File: src/rtl/prio_encoder_capture.sv
// rtl/prio_encoder_capture.sv - sticky event capture with prioritised valid/ready index hand-off
module prio_encoder_capture #(
    parameter int N = 8,
    localparam int W = $clog2(N)
) (
    input  logic         clk,
    input  logic         rst_n,
    input  logic         en,
    input  logic [N-1:0] req,
    input  logic         msb_first,
    output logic [W-1:0] out_idx,
    output logic         out_valid,
    input  logic         out_ready,
    output logic [N-1:0] pending,
    output logic         ovf,
    input  logic         clr_ovf
);

    logic         take;
    logic         load;
    logic [N-1:0] clr_mask;
    logic [N-1:0] set_mask;
    logic [N-1:0] sel;
    logic [W-1:0] sel_idx;

    function automatic logic [W-1:0] encode(input logic [N-1:0] v, input logic msb);
        logic [W-1:0] r;
        r = '0;
        if (msb) begin
            for (int i = 0; i < N; i++) begin
                if (v[i]) r = W'(i);
            end
        end else begin
            for (int i = N - 1; i >= 0; i--) begin
                if (v[i]) r = W'(i);
            end
        end
        return r;
    endfunction

    always_comb begin
        take     = out_valid & out_ready;
        load     = !out_valid | take;
        clr_mask = take ? ({{(N-1){1'b0}}, 1'b1} << out_idx) : '0;
        set_mask = en ? req : '0;
        // Selection looks only at already-registered pending; new pulses wait one cycle.
        sel      = pending & ~clr_mask;
        sel_idx  = encode(sel, msb_first);
    end

    always_ff @(posedge clk or negedge rst_n) begin
        if (!rst_n) begin
            pending   <= '0;
            ovf       <= 1'b0;
            out_valid <= 1'b0;
            out_idx   <= '0;
        end else begin
            pending <= (pending & ~clr_mask) | set_mask;
            if (|(set_mask & pending & ~clr_mask)) begin
                ovf <= 1'b1;
            end else if (clr_ovf) begin
                ovf <= 1'b0;
            end
            if (load) begin
                out_valid <= |sel;
                out_idx   <= sel_idx;
            end
        end
    end

endmodule

File: config.mk
export PLATFORM = asap7
export DESIGN_NAME = prio_encoder_capture
export DESIGN_NICKNAME = d
export VERILOG_FILES = /design/src/rtl/prio_encoder_capture.sv
export SDC_FILE = /design/constraint.sdc
export NUM_CORES = 1
export LEC_CHECK = 0
export BUFFER_PORTS_ARGS = -buffer_cell BUFx2_ASAP7_75t_R
export CAP_MARGIN = 20
export CORE_MARGIN = 1.2
export CORE_UTILIZATION = 50
export CORNER = WC
export CTS_CLUSTER_SIZE = 30
export DETAILED_ROUTE_END_ITERATION = 10
export PLACE_DENSITY_LB_ADDON = 0.12
export SKIP_LAST_GASP = 1
export SLEW_MARGIN = 10
export SYNTH_ARGS = -nofsm -noshare
export SYNTH_HDL_FRONTEND = slang
export SYNTH_SLANG_ARGS = --single-unit
File: constraint.sdc
# times in ps, capacitances in fF
create_clock -name clk -period 1090 [get_ports clk]
set_clock_uncertainty 20 [all_clocks]
set_input_delay 0 -clock clk [delete_from_list [all_inputs] [get_ports clk]]
set_output_delay 0 -clock clk [all_outputs]
set_load 3 [all_outputs]
# == Word level (Yosys, flattened, before mapping) ==
# Index checks and enable logic that the tools add are counted.
# totals
reg_bits,13
inputBits,14
out_inout_bits,13
wordCells,36
# classes
shifts,1
muxes,20
n_bitwise,7
n_reduce_logical,4
# op_table
cell,count
2-to-1 mux 3 bit,15
AND 8 bit,3
2-to-1 mux 8 bit,2
OR reduction 8 bit,2
inverter 8 bit,1
OR 8 bit,1
<< shifter 1 x 3 -> 8 bit (first input constant),1
2-to-1 mux 1 bit,3
nonzero test 2 bit,1
AND 1 bit,1
zero test 1 bit,1
OR 1 bit,1

# == Depth between registers and ports, before layout ==
# Gate-level depths: netlist of the first run.
# depth
word_depth,13
depth_mapped,7
ltp_nobuf,6

# == Least setup slack after synthesis of the first run ==
# OpenSTA, ideal clock, no wires.
# synth_path
path_type,register to register
startpoint,register out_valid
endpoint,register out_idx[0]
setup_ps,14.1
arrival_ps,404.0
required_time_ps,1055.9
path_slack_ps,651.8
stages_incl_launch_ff,7
n_path_buf,0
synth_period_minus_slack_ps,438.2
path_cell_list,DFFASRHQNx1 NOR2x1 AND4x2 NOR2x1 OA211x2 OA211x2 OA33x2
# synth_between
elab_chain_len,13
elab_cells_between_ends,22
classes_between,mux (17); bitwise (4); reduce/logical (1)
# synth_lines
element,line_no,source
from (decl),12,"output logic out_valid,"
from (signal assigned),65,out_valid <= |sel;
AND 1 bit,42,take = out_valid & out_ready;
2-to-1 mux 8 bit,44,"clr_mask = take ? ({{(N-1){1'b0}}, 1'b1} << out_idx) : '0;"
inverter 8 bit,47,sel = pending & ~clr_mask;
AND 8 bit,47,
2-to-1 mux 3 bit (8 in a row),35,if (v[i]) r = W'(i);
2-to-1 mux 3 bit,29,if (msb) begin
to (signal assigned),66,out_idx <= sel_idx;
to (decl),11,"output logic [W-1:0] out_idx,"
# Several ways; a longest one is shown, not always the timed one.
# A chain may end at the register's enable or synchronous reset.

# == Worst setup path in the final report of the first run ==
# Ends and elaborated chain as after synthesis.

==> results of run 1 <==
## through the flow
stage	hold slack, ps	instance area [µm²]	utilization (%)
after floorplan	-48.2	13.0	-
after global placement	-5.96	15.7	69.5
after detailed placement	-5.65	15.7	69.5
after CTS	4.15	18.6	82.7
after global routing	8.11	18.6	82.7
final	6.69	18.6	82.7
## sequential cells by signal, indices dropped and copies added, names as in the netlist
register and flops:
out_valid 1, ovf 1, out_idx 3, pending 8
## worst register-to-register path, stage delays in order (launching register included)
cell	delay, ps
DFFASRHQNx1	135
NOR2x1	52
AND4x2	68
NOR2x1	31
OA211x2	54
OA211x2	49
OA33x2	57
## cells in the final DEF, fill, tap and decap left out, types with 3 or more instances in the layout
cell type / n
AND2x4: 3
AND3x1: 6
AO21x1: 16
AOI21x1: 5
BUFx2: 64
DFFASRHQNx1: 13
INVx1: 16
INVx2: 3
NOR2x1: 3
OA211x2: 4
OR3x1: 4
TIEHIx1: 13
## routing by layer
metal	up-vias	wire length, µm	track usage, %
M4	21	56	4.78
M1	470	-	-
M7	-	0	0
M3	133	186	19.0
M5	0	16	3.19
M2	654	93	16.1
M6	0	0	0
## cells in the mapped netlist
| cell | instances |
|---|---|
| AO21x1 | 16 |
| INVx1 | 16 |
| DFFASRHQNx1 | 13 |
| AND3x1 | 6 |
| AOI21x1 | 5 |
| OA211x2 | 4 |
| OR3x1 | 4 |
| AND2x4 | 3 |
| INVx2 | 3 |
| NOR2x1 | 3 |
| AND4x2 | 2 |
| AO21x2 | 2 |
| AO22x1 | 2 |
| AO31x2 | 2 |
| OAI21x1 | 2 |
| OR5x1 | 2 |
| AND2x2 | 1 |
| AO222x2 | 1 |
| AO32x1 | 1 |
| AOI22x1 | 1 |
| BUFx2 | 1 |
| BUFx6f | 1 |
| NAND2x1 | 1 |
| OA33x2 | 1 |
| TIEHIx1 | 1 |
## power by group through the flow
stage	registers [mW]	logic, mW	clock network, mW
2_1_floorplan	0.0136	0.0112	0
3_3_place_gp	0.0138	0.0146	0
3_5_place_dp	0.0139	0.0147	0
4_1_cts	0.0136	0.0172	0.00910
5_1_grt	0.0137	0.0185	0.00959
6_report	0.0136	0.0177	0.00917
## cell type report
cell class,count,area share (%)
Tap cell,34,5.32
Tie cell,13,3.05
Timing Repair Buffer,61,23.8
Inverter,19,4.69
Sequential cell,13,26.4
Clock buffer,4,2.27
Multi-Input combinational cell,59,34.4
## path summary, 6_finish.rpt
kind / slack [ps] / from / end / depth (start not counted)
setup reg to reg: 617 / out_valid / out_idx[0] / 6
hold / removal: 7 / rst_n / pending[7] / 5
setup / recovery: 617 / out_valid / out_idx[0] / 6
max in group asynchronous: 1009 / rst_n / out_idx[0] / 5
hold reg to reg: 110 / out_idx[2] / out_idx[2] / 2
min in group clk: 12 / en / pending[0] / 4
## repair_timing
action,in CTS,in global routing
hold buffers,35,0
hold endpoints to repair,25,0
endpoints found under the setup margin,0,0
## logic make-up after synthesis
kind of cell,after synthesis,share of synthesized area (%)
compound gates,37,33.6
simple gates,22,17.8
buf+inv,21,8.76
flops,13,39.5
other cells,1,0.350
==> results.json, run 1 <==
{
  "tightest_slew_ps": 98.1,
  "grt_usage_pct": 8.82,
  "fillerInstances": 92,
  "switching_share_pct": 36.5,
  "multi_input_area_um2": 6.42,
  "drt-initial-drc-count": 52,
  "worst_slack_ps": 617,
  "dp.cells": 164,
  "wl_per_cell_um": 1.74,
  "clock_latency_ps": 65,
  "ios": 27,
  "die-area_um2": 54.7,
  "clockBufferDepth": 2,
  "startpoint_type": "register",
  "drt-total-wl_um": 353,
  "synth_top_area_share_pct": 39.5,
  "pre_cts_ws_ps": 636,
  "hold_viol_final": 0,
  "setup_violations": 0,
  "area_growth_pct": 49.4,
  "final_layout_size_suffix_gt1_share_pct": 49.7,
  "combPwrFrac_pct": 43.7,
  "syn-cell-area_um2": 12.5,
  "port_buffers": 26,
  "slowest_stage": "DFFASRHQNx1",
  "tns_ps": 0,
  "hpwlAfterDp_um": 221,
  "leakage_nw": 186,
  "maxCapViolCount": 0,
  "cts_root_buf": "BUFx2",
  "criticalPathCategory": "register to register",
  "vias_per_cell": 6.30,
  "cts-resized-gates": 0,
  "hp-class": "input port to async pin",
  "rsz0062_at_grt": "false",
  "path_buf_inv": 0,
  "status": "completed",
  "routed-via-count": 1278,
  "cts_buffers": 3,
  "switchingPower_mw": 0.0148,
  "rows": 17,
  "power_frac_seq_pct": 33.7,
  "grt_pass1_wl_um": 580,
  "grt_overflow": 0,
  "irDropWorstVdd_uv": 1550,
  "die_width_um": 7.40,
  "first_pass_iters": 3,
  "syn_avg_cell_area_um2": 0.133,
  "cts_tree": "done",
  "start_util_pct": 55.3,
  "synth_cells": 94,
  "numClockSinks": 13,
  "die_h_um": 7.40,
  "layout_min_cycle_time_ps": 473,
  "core_area_um2": 22.6,
  "instances_no_fill": 203,
  "p_clk_share_pct": 22.6,
  "drc": 0,
  "yosysWarnings": 1,
  "power_density_mw_per_mm2": 2170,
  "htree_levels": 1,
  "cp.arrival_ps": 511,
  "synth_cell_types": 25,
  "finalNetCount": 184,
  "ant_nets": 0,
  "n_antenna_cell": 0,
  "slew_violations": 0,
  "grt_max_degree": 14,
  "cts_setup_buffers": 0,
  "synth.area.top_cells": "DFFASRHQNx1 39%, AO21x1 11%, INVx1 5.6%, AOI21x1 4.7%, AND3x1 4.2%",
  "gp_congestion": 0.472,
  "required_ps": 1128,
  "path_cells": "NOR2x1 -> AND4x2 -> NOR2x1 -> OA211x2 -> OA211x2 -> OA33x2",
  "p_int_mw": 0.0255,
  "end_kind": "register",
  "power.total_mw": 0.0405,
  "cp_max_fo": 6,
  "seq_area_frac_synth_pct": 39.5,
  "area.sequential_um2": 4.93,
  "path_clk_slew_ps": 42,
  "cp_slowest_stage_delay_ps": 135,
  "synth_largest_area_cell": "DFFASRHQNx1",
  "clock.fmax_ghz": 2.11,
  "timing.final.crit_share_pct": 43.4,
  "critPathTopFamily": "compound AO/OA/AOI/OAI gates",
  "synth.ff_latch_count": 13,
  "slew_headroom_pct": 69.3,
  "grt_pass1_vias": 1241
}
(Power assumes the default switching activity.)
==> run 2, diff against run 1 <==
--- a/config.mk
+++ b/config.mk
@@ -5,6 +5,7 @@
 export SDC_FILE = /design/constraint.sdc
 export NUM_CORES = 1
 export LEC_CHECK = 0
+export ABC_AREA = 1
 export BUFFER_PORTS_ARGS = -buffer_cell BUFx2_ASAP7_75t_R
 export CAP_MARGIN = 20
 export CORE_MARGIN = 1.2
==> constraint.sdc (replaced) <==
# times in ps, capacitances in fF
create_clock -name clk -period 475 [get_ports clk]
set_clock_uncertainty 20 [all_clocks]
set_input_delay 0 -clock clk [delete_from_list [all_inputs] [get_ports clk]]
set_output_delay 0 -clock clk [all_outputs]
set_load 3 [all_outputs]
==> results.json, run 2 <==
{
  "grt_pass1_wl_um": 532,
  "cts_tree": "done",
  "clockBufferDepth": 2,
  "required_ps": 489,
  "post-synth-top-count-cell": "INVx1",
  "final_layout_size_suffix_gt1_share_pct": 45.4,
  "path_buf_inv": 3,
  "start_util_pct": 53.8,
  "p_int_mw": 0.0520,
  "pre_cts_ws_ps": 35.3,
  "slew_headroom_pct": 67.8,
  "area_growth_pct": 48.6,
  "cp_slowest_stage_delay_ps": 125,
  "syn-cell-area_um2": 13.3,
  "path_cells": "INVx5 -> NAND3x2 -> INVx3 -> AOI21x1 -> AND3x1 -> NOR3x1 -> NAND3x1 -> BUFx2",
  "async_flop_share_pct": 100,
  "largest_reg_flops": 8,
  "hpwlAfterDp_um": 226,
  "wl_m4_um": 27,
  "syn_avg_cell_area_um2": 0.124,
  "synth.area.top_cells": "DFFASRHQNx1 37%, OAI21x1 11%, INVx1 6.9%, AOI21x1 6.1%, AO21x1 5.3%",
  "synth_cell_types": 23,
  "ios": 27,
  "ant_nets": 0,
  "rsz0062_at_grt": "false",
  "port_buffers": 26,
  "criticalPathCategory": "register to register",
  "routed-via-count": 1181,
  "layout_min_cycle_time_ps": 449,
  "cts_buffers": 3,
  "core_area_um2": 24.7,
  "cp_max_fo": 5,
  "fin_util_pct": 80.0,
  "startpoint_type": "register",
  "die_width_um": 7.55,
  "slowest_stage": "DFFASRHQNx1",
  "grt_usage_pct": 7.28,
  "drc": 0,
  "cts-resized-gates": 0,
  "grt_pass1_vias": 1217,
  "clock_latency_ps": 61,
  "n_antenna_cell": 0,
  "tightest_slew_ps": 103,
  "drt-initial-drc-count": 33,
  "clock.fmax_ghz": 2.23,
  "slew_violations": 0,
  "worstReg2RegEnd": "ovf",
  "p_clk_share_pct": 17.0,
  "layout_commonest_cell": "BUFx2",
  "hp-class": "input port to register",
  "synth_common_cells": "21 x INVx1, 13 x DFFASRHQNx1, 12 x OAI21x1",
  "yosysWarnings": 1,
  "reg_top3": "pending x8, out_idx x3",
  "power_frac_seq_pct": 34.1,
  "rows": 18,
  "grt_overflow": 0,
  "irDropWorstVdd_uv": 2200,
  "hold_viol_final": 0,
  "first_pass_iters": 2,
  "cp_num_cells": 8,
  "ff2ff_setup_slack_ps": 26,
  "cp.arrival_ps": 463,
  "gp_congestion": 0.461,
  "die-area_um2": 57.1,
  "postPlaceCellArea_um2": 16.7,
  "seq_area_frac_synth_pct": 37.1,
  "finalNetCount": 200,
  "synth.ff_latch_count": 13,
  "regMostFlops": "pending",
  "path_clk_slew_ps": 36,
  "timing.final.crit_share_pct": 94.4,
  "maxCapViolCount": 0,
  "endpoint": "ovf",
  "switchingPower_mw": 0.0344,
  "whs_ps": 3.78,
  "synthFlopType": "DFFASRHQNx1",
  "die_h_um": 7.55,
  "m2Wirelength_um": 103,
  "routed-wl-m3_um": 156,
  "vias_per_cell": 5.34,
  "end_kind": "register",
  "synth_top_area_share_pct": 37.1,
  "setup_violations": 0,
  "worst_slack_ps": 26.4,
  "leakage_nw": 192,
  "critPathTopFamily": "simple AND/OR/NAND/NOR gates",
  "combPwrFrac_pct": 48.8,
  "synth_largest_area_cell": "DFFASRHQNx1",
  "status": "completed",
  "switching_share_pct": 39.7,
  "power_density_mw_per_mm2": 4390,
  "numClockSinks": 13,
  "synth_cells": 107,
  "htree_levels": 1,
  "grt_max_degree": 14,
  "fin_area_um2": 19.7,
  "wl_per_cell_um": 1.37,
  "drt-total-wl_um": 303,
  "cts_root_buf": "BUFx2",
  "layout_common_cells": "66 x BUFx2, 21 x INVx1, 13 x DFFASRHQNx1, 13 x TIEHIx1, 12 x OAI21x1",
  "cp-startpoint": "out_valid",
  "reg2reg_depth": 8,
  "r2r-start": "out_valid",
  "tns_ps": 0
}
[run 2: cell types whose count changed after synthesis, sizes merged, moves of 3 or more]
cell	previous run	this run
NAND3	0	3
INV	19	27
AO21	18	8
OA211	4	0
OAI21	2	12
NAND2	1	7
[run 2: logic make-up (layout without fill, tap and decap cells)]
kind of cell	after synthesis	count (layout)	share of synthesized area, %
buffers and inverters	28	94	10.6
flip-flops	13	13	37.1
AO/OA/AOI/OAI	29	29	23.5
other	1	13	0.329
AND/OR/NAND/NOR	36	36	28.4
[run 2: layout make-up]
| class | instances | area (µm²) |
|---|---|---|
| Fill cell | 136 | 4.93 |
| Clock buffer | 4 | 0.292 |
| Sequential cell | 13 | 4.93 |
| Tie cell | 13 | 0.569 |
| Tap cell | 36 | 1.05 |
| Multi-Input combinational cell | 65 | 6.90 |
| Timing Repair Buffer | 63 | 4.67 |
| Inverter | 27 | 1.34 |
[run 2: what timing repair did]
action                                  CTS  global route
endpoints found under the hold margin    25             0
endpoints found under the setup margin    0             1
hold buffers                             36             0
setup buffers                             0             1
[run 2: power groups by stage]
stage	Combinational (mW)	Clock, mW	Sequential, mW
after floorplan	0.0273	0	0.0301
after global placement	0.0354	0	0.0304
after detailed placement	0.0356	0	0.0305
after CTS	0.0413	0.0151	0.0298
after global routing	0.0448	0.0156	0.0298
final	0.0423	0.0147	0.0296
[run 2: worst min path at each step]
| stage | cells after the start | endpoint | startpoint | slack [ps] |
|---|---|---|---|---|
| after floorplan | 0 | out_idx[0] | rst_n | -48 |
| after global placement | 1 | pending[0] | rst_n | -5 |
| after detailed placement | 1 | pending[0] | rst_n | -5 |
| after CTS | 4 | out_idx[1] | out_ready | 2 |
| after global routing | 4 | out_idx[1] | out_ready | 7 |
| final | 4 | out_idx[1] | out_ready | 4 |
[run 2: stage by stage]
stage | total power [mW] | std cells
after floorplan | 0.0574 | 119
after global placement | 0.0658 | 180
after detailed placement | 0.0661 | 180
after CTS | 0.0863 | 220
after global routing | 0.0901 | 221
final | 0.0866 | 221
[run 2: per-layer routing]
layer	part of all wire, %	vias up	global-route usage (%)
M3	51	58	15.7
M2	34	626	14.1
M4	8.9	17	2.08
M7	0	-	0
M1	-	480	-
M5	5.3	0	3.38
M6	0	0	0
[run 2: tightest hold or removal path: cells and delay by family]
kind,cells,cell delay [ps]
buffers and inverters,1,31
and+or+nand+nor,2,65
AOI/OAI and AO/OA,1,14
==> run 3, diff against run 2 <==
--- a/config.mk
+++ b/config.mk
@@ -13,6 +13,7 @@
 export CORNER = WC
 export CTS_CLUSTER_SIZE = 30
 export DETAILED_ROUTE_END_ITERATION = 10
+export GPL_TIMING_DRIVEN = 0
 export PLACE_DENSITY_LB_ADDON = 0.12
 export SKIP_LAST_GASP = 1
 export SLEW_MARGIN = 10
==> constraint.sdc (replaced) <==
# times in ps, capacitances in fF
create_clock -name clk -period 435 [get_ports clk]
set_clock_uncertainty 20 [all_clocks]
set_input_delay 65.25 -clock clk [delete_from_list [all_inputs] [get_ports clk]]
set_output_delay 65.25 -clock clk [all_outputs]
set_load 3 [all_outputs]
==> results.json, run 3 (same netlist as run 2, synthesis figures left out) <==
{
  "first_pass_iters": 2,
  "rows": 18,
  "cts_buffers": 3,
  "grt_pass1_vias": 1017,
  "wl_per_cell_um": 1.33,
  "grt_usage_pct": 5.84,
  "r2r-start": "out_valid",
  "criticalPathCategory": "register to register",
  "cp.arrival_ps": 443,
  "end_kind": "register",
  "die_width_um": 7.55,
  "ant_nets": 0,
  "cp-startpoint": "out_valid",
  "drc": 0,
  "port_buffers": 25,
  "clock_latency_ps": 62,
  "die-area_um2": 57.1,
  "htree_levels": 1,
  "layout_min_cycle_time_ps": 426,
  "worstReg2RegEnd": "out_idx[1]",
  "combPwrFrac_pct": 46.3,
  "irDropWorstVdd_uv": 2570,
  "setup_violations": 0,
  "path_clk_slew_ps": 38,
  "required_ps": 452,
  "slew_headroom_pct": 68.5,
  "core_area_um2": 24.7,
  "p_clk_share_pct": 18.3,
  "routed-via-count": 1043,
  "grt_overflow": 0,
  "drt-initial-drc-count": 19,
  "vias_per_cell": 5.49,
  "fin_util_pct": 71.0,
  "clock.fmax_ghz": 2.35,
  "reg2reg_depth": 8,
  "switching_share_pct": 40.3,
  "timing.final.crit_share_pct": 97.9,
  "hold_viol_final": 0,
  "power_density_mw_per_mm2": 5110,
  "whs_ps": 5.15,
  "regMostFlops": "pending",
  "cp_max_fo": 5,
  "power_frac_seq_pct": 35.4,
  "p_int_mw": 0.0533,
  "endpoint": "out_idx[1]",
  "grt_max_degree": 14,
  "numClockSinks": 13,
  "finalNetCount": 169,
  "startpoint_type": "register",
  "cts_tree": "done",
  "slew_violations": 0,
  "cts_root_buf": "BUFx2",
  "leakage_nw": 162,
  "tightest_slew_ps": 101,
  "final_layout_size_suffix_gt1_share_pct": 35.1,
  "reg_top3": "pending x8, out_idx x3",
  "status": "completed",
  "maxCapViolCount": 0,
  "largest_reg_flops": 8,
  "layout_common_cells": "34 x BUFx2, 20 x INVx1, 13 x DFFASRHQNx1, 13 x TIEHIx1, 12 x OAI21x1",
  "hpwlAfterDp_um": 217,
  "area_growth_pct": 31.8,
  "ios": 27,
  "rsz0062_at_grt": "true",
  "gp_congestion": 0.465,
  "die_h_um": 7.55,
  "layout_commonest_cell": "BUFx2",
  "grt_pass1_wl_um": 427,
  "clockBufferDepth": 2,
  "hp-class": "input port to async pin",
  "drt-total-wl_um": 252,
  "start_util_pct": 53.8,
  "switchingPower_mw": 0.0361,
  "ff2ff_setup_slack_ps": 9,
  "n_antenna_cell": 0
}
[run 3: worst min-delay path by stage]
stage / start / end / slack (ps) / cells after the start
floorplan: rst_n / out_idx[0] / 17 / 0
global placement: rst_n / pending[0] / 60 / 1
detailed placement: rst_n / pending[0] / 61 / 1
CTS: rst_n / pending[0] / 6 / 2
global route: rst_n / pending[0] / 7 / 2
finish: rst_n / pending[5] / 5 / 2
[run 3: area by class of cell]
type / instances / area (µm²)
multi-input combinational: 65 / 6.90
inverter: 27 / 1.36
sequential: 13 / 4.93
clock buffer: 4 / 0.292
tie: 13 / 0.569
fill: 161 / 7.16
buffer: 1 / 0.0729
tap: 36 / 1.05
timing repair buffer: 31 / 2.35
[run 3: power by group through the flow]
stage                     Sequential, mW  Clock [mW]  Combinational [mW]
after floorplan                   0.0328           0              0.0298
after global placement            0.0331           0              0.0385
after detailed placement          0.0331           0              0.0390
after CTS                         0.0319      0.0164              0.0402
after global routing              0.0320      0.0172              0.0441
final                             0.0317      0.0164              0.0415
[run 3: layer usage]
metal  share of wire (%)  GRT usage (%)  wire length, µm
M2                    38           12.5               96
M3                    45           11.0              114
M4                   8.7           1.94               22
M5                   7.1           3.31               18
M6                     0              0                0
M7                     0              0                0
[run 3: repair_timing]
item,CTS,global route
endpoints found under the setup margin,2,2
pin swaps,0,1
gates resized for setup,0,1
cloned,0,0
hold endpoints to repair,13,0
setup buffers,1,4
hold buffers,1,0
[run 3: critical path: stages (launching register included)]
cell	delay, ps
DFFASRHQNx1	124
INVx5	27
NAND3x2	32
INVx3	18
AOI21x1	50
NOR2x2	40
OA21x2	34
OA21x2	37
OAI21x1	18
[run 3: per-stage QoR]
stage               std cells  area [µm²]  setup TNS [ps]  worst slack, ps  power, mW
floorplan                 119        13.8               0             10.4     0.0627
global placement          180        16.7           -3.19            -3.19     0.0716
detailed placement        180        16.7           -9.67            -7.38     0.0721
CTS                       186        17.2               0             7.68     0.0885
global route              190        17.5           -1.94            -1.07     0.0932
finish                    190        17.5               0             9.18     0.0895
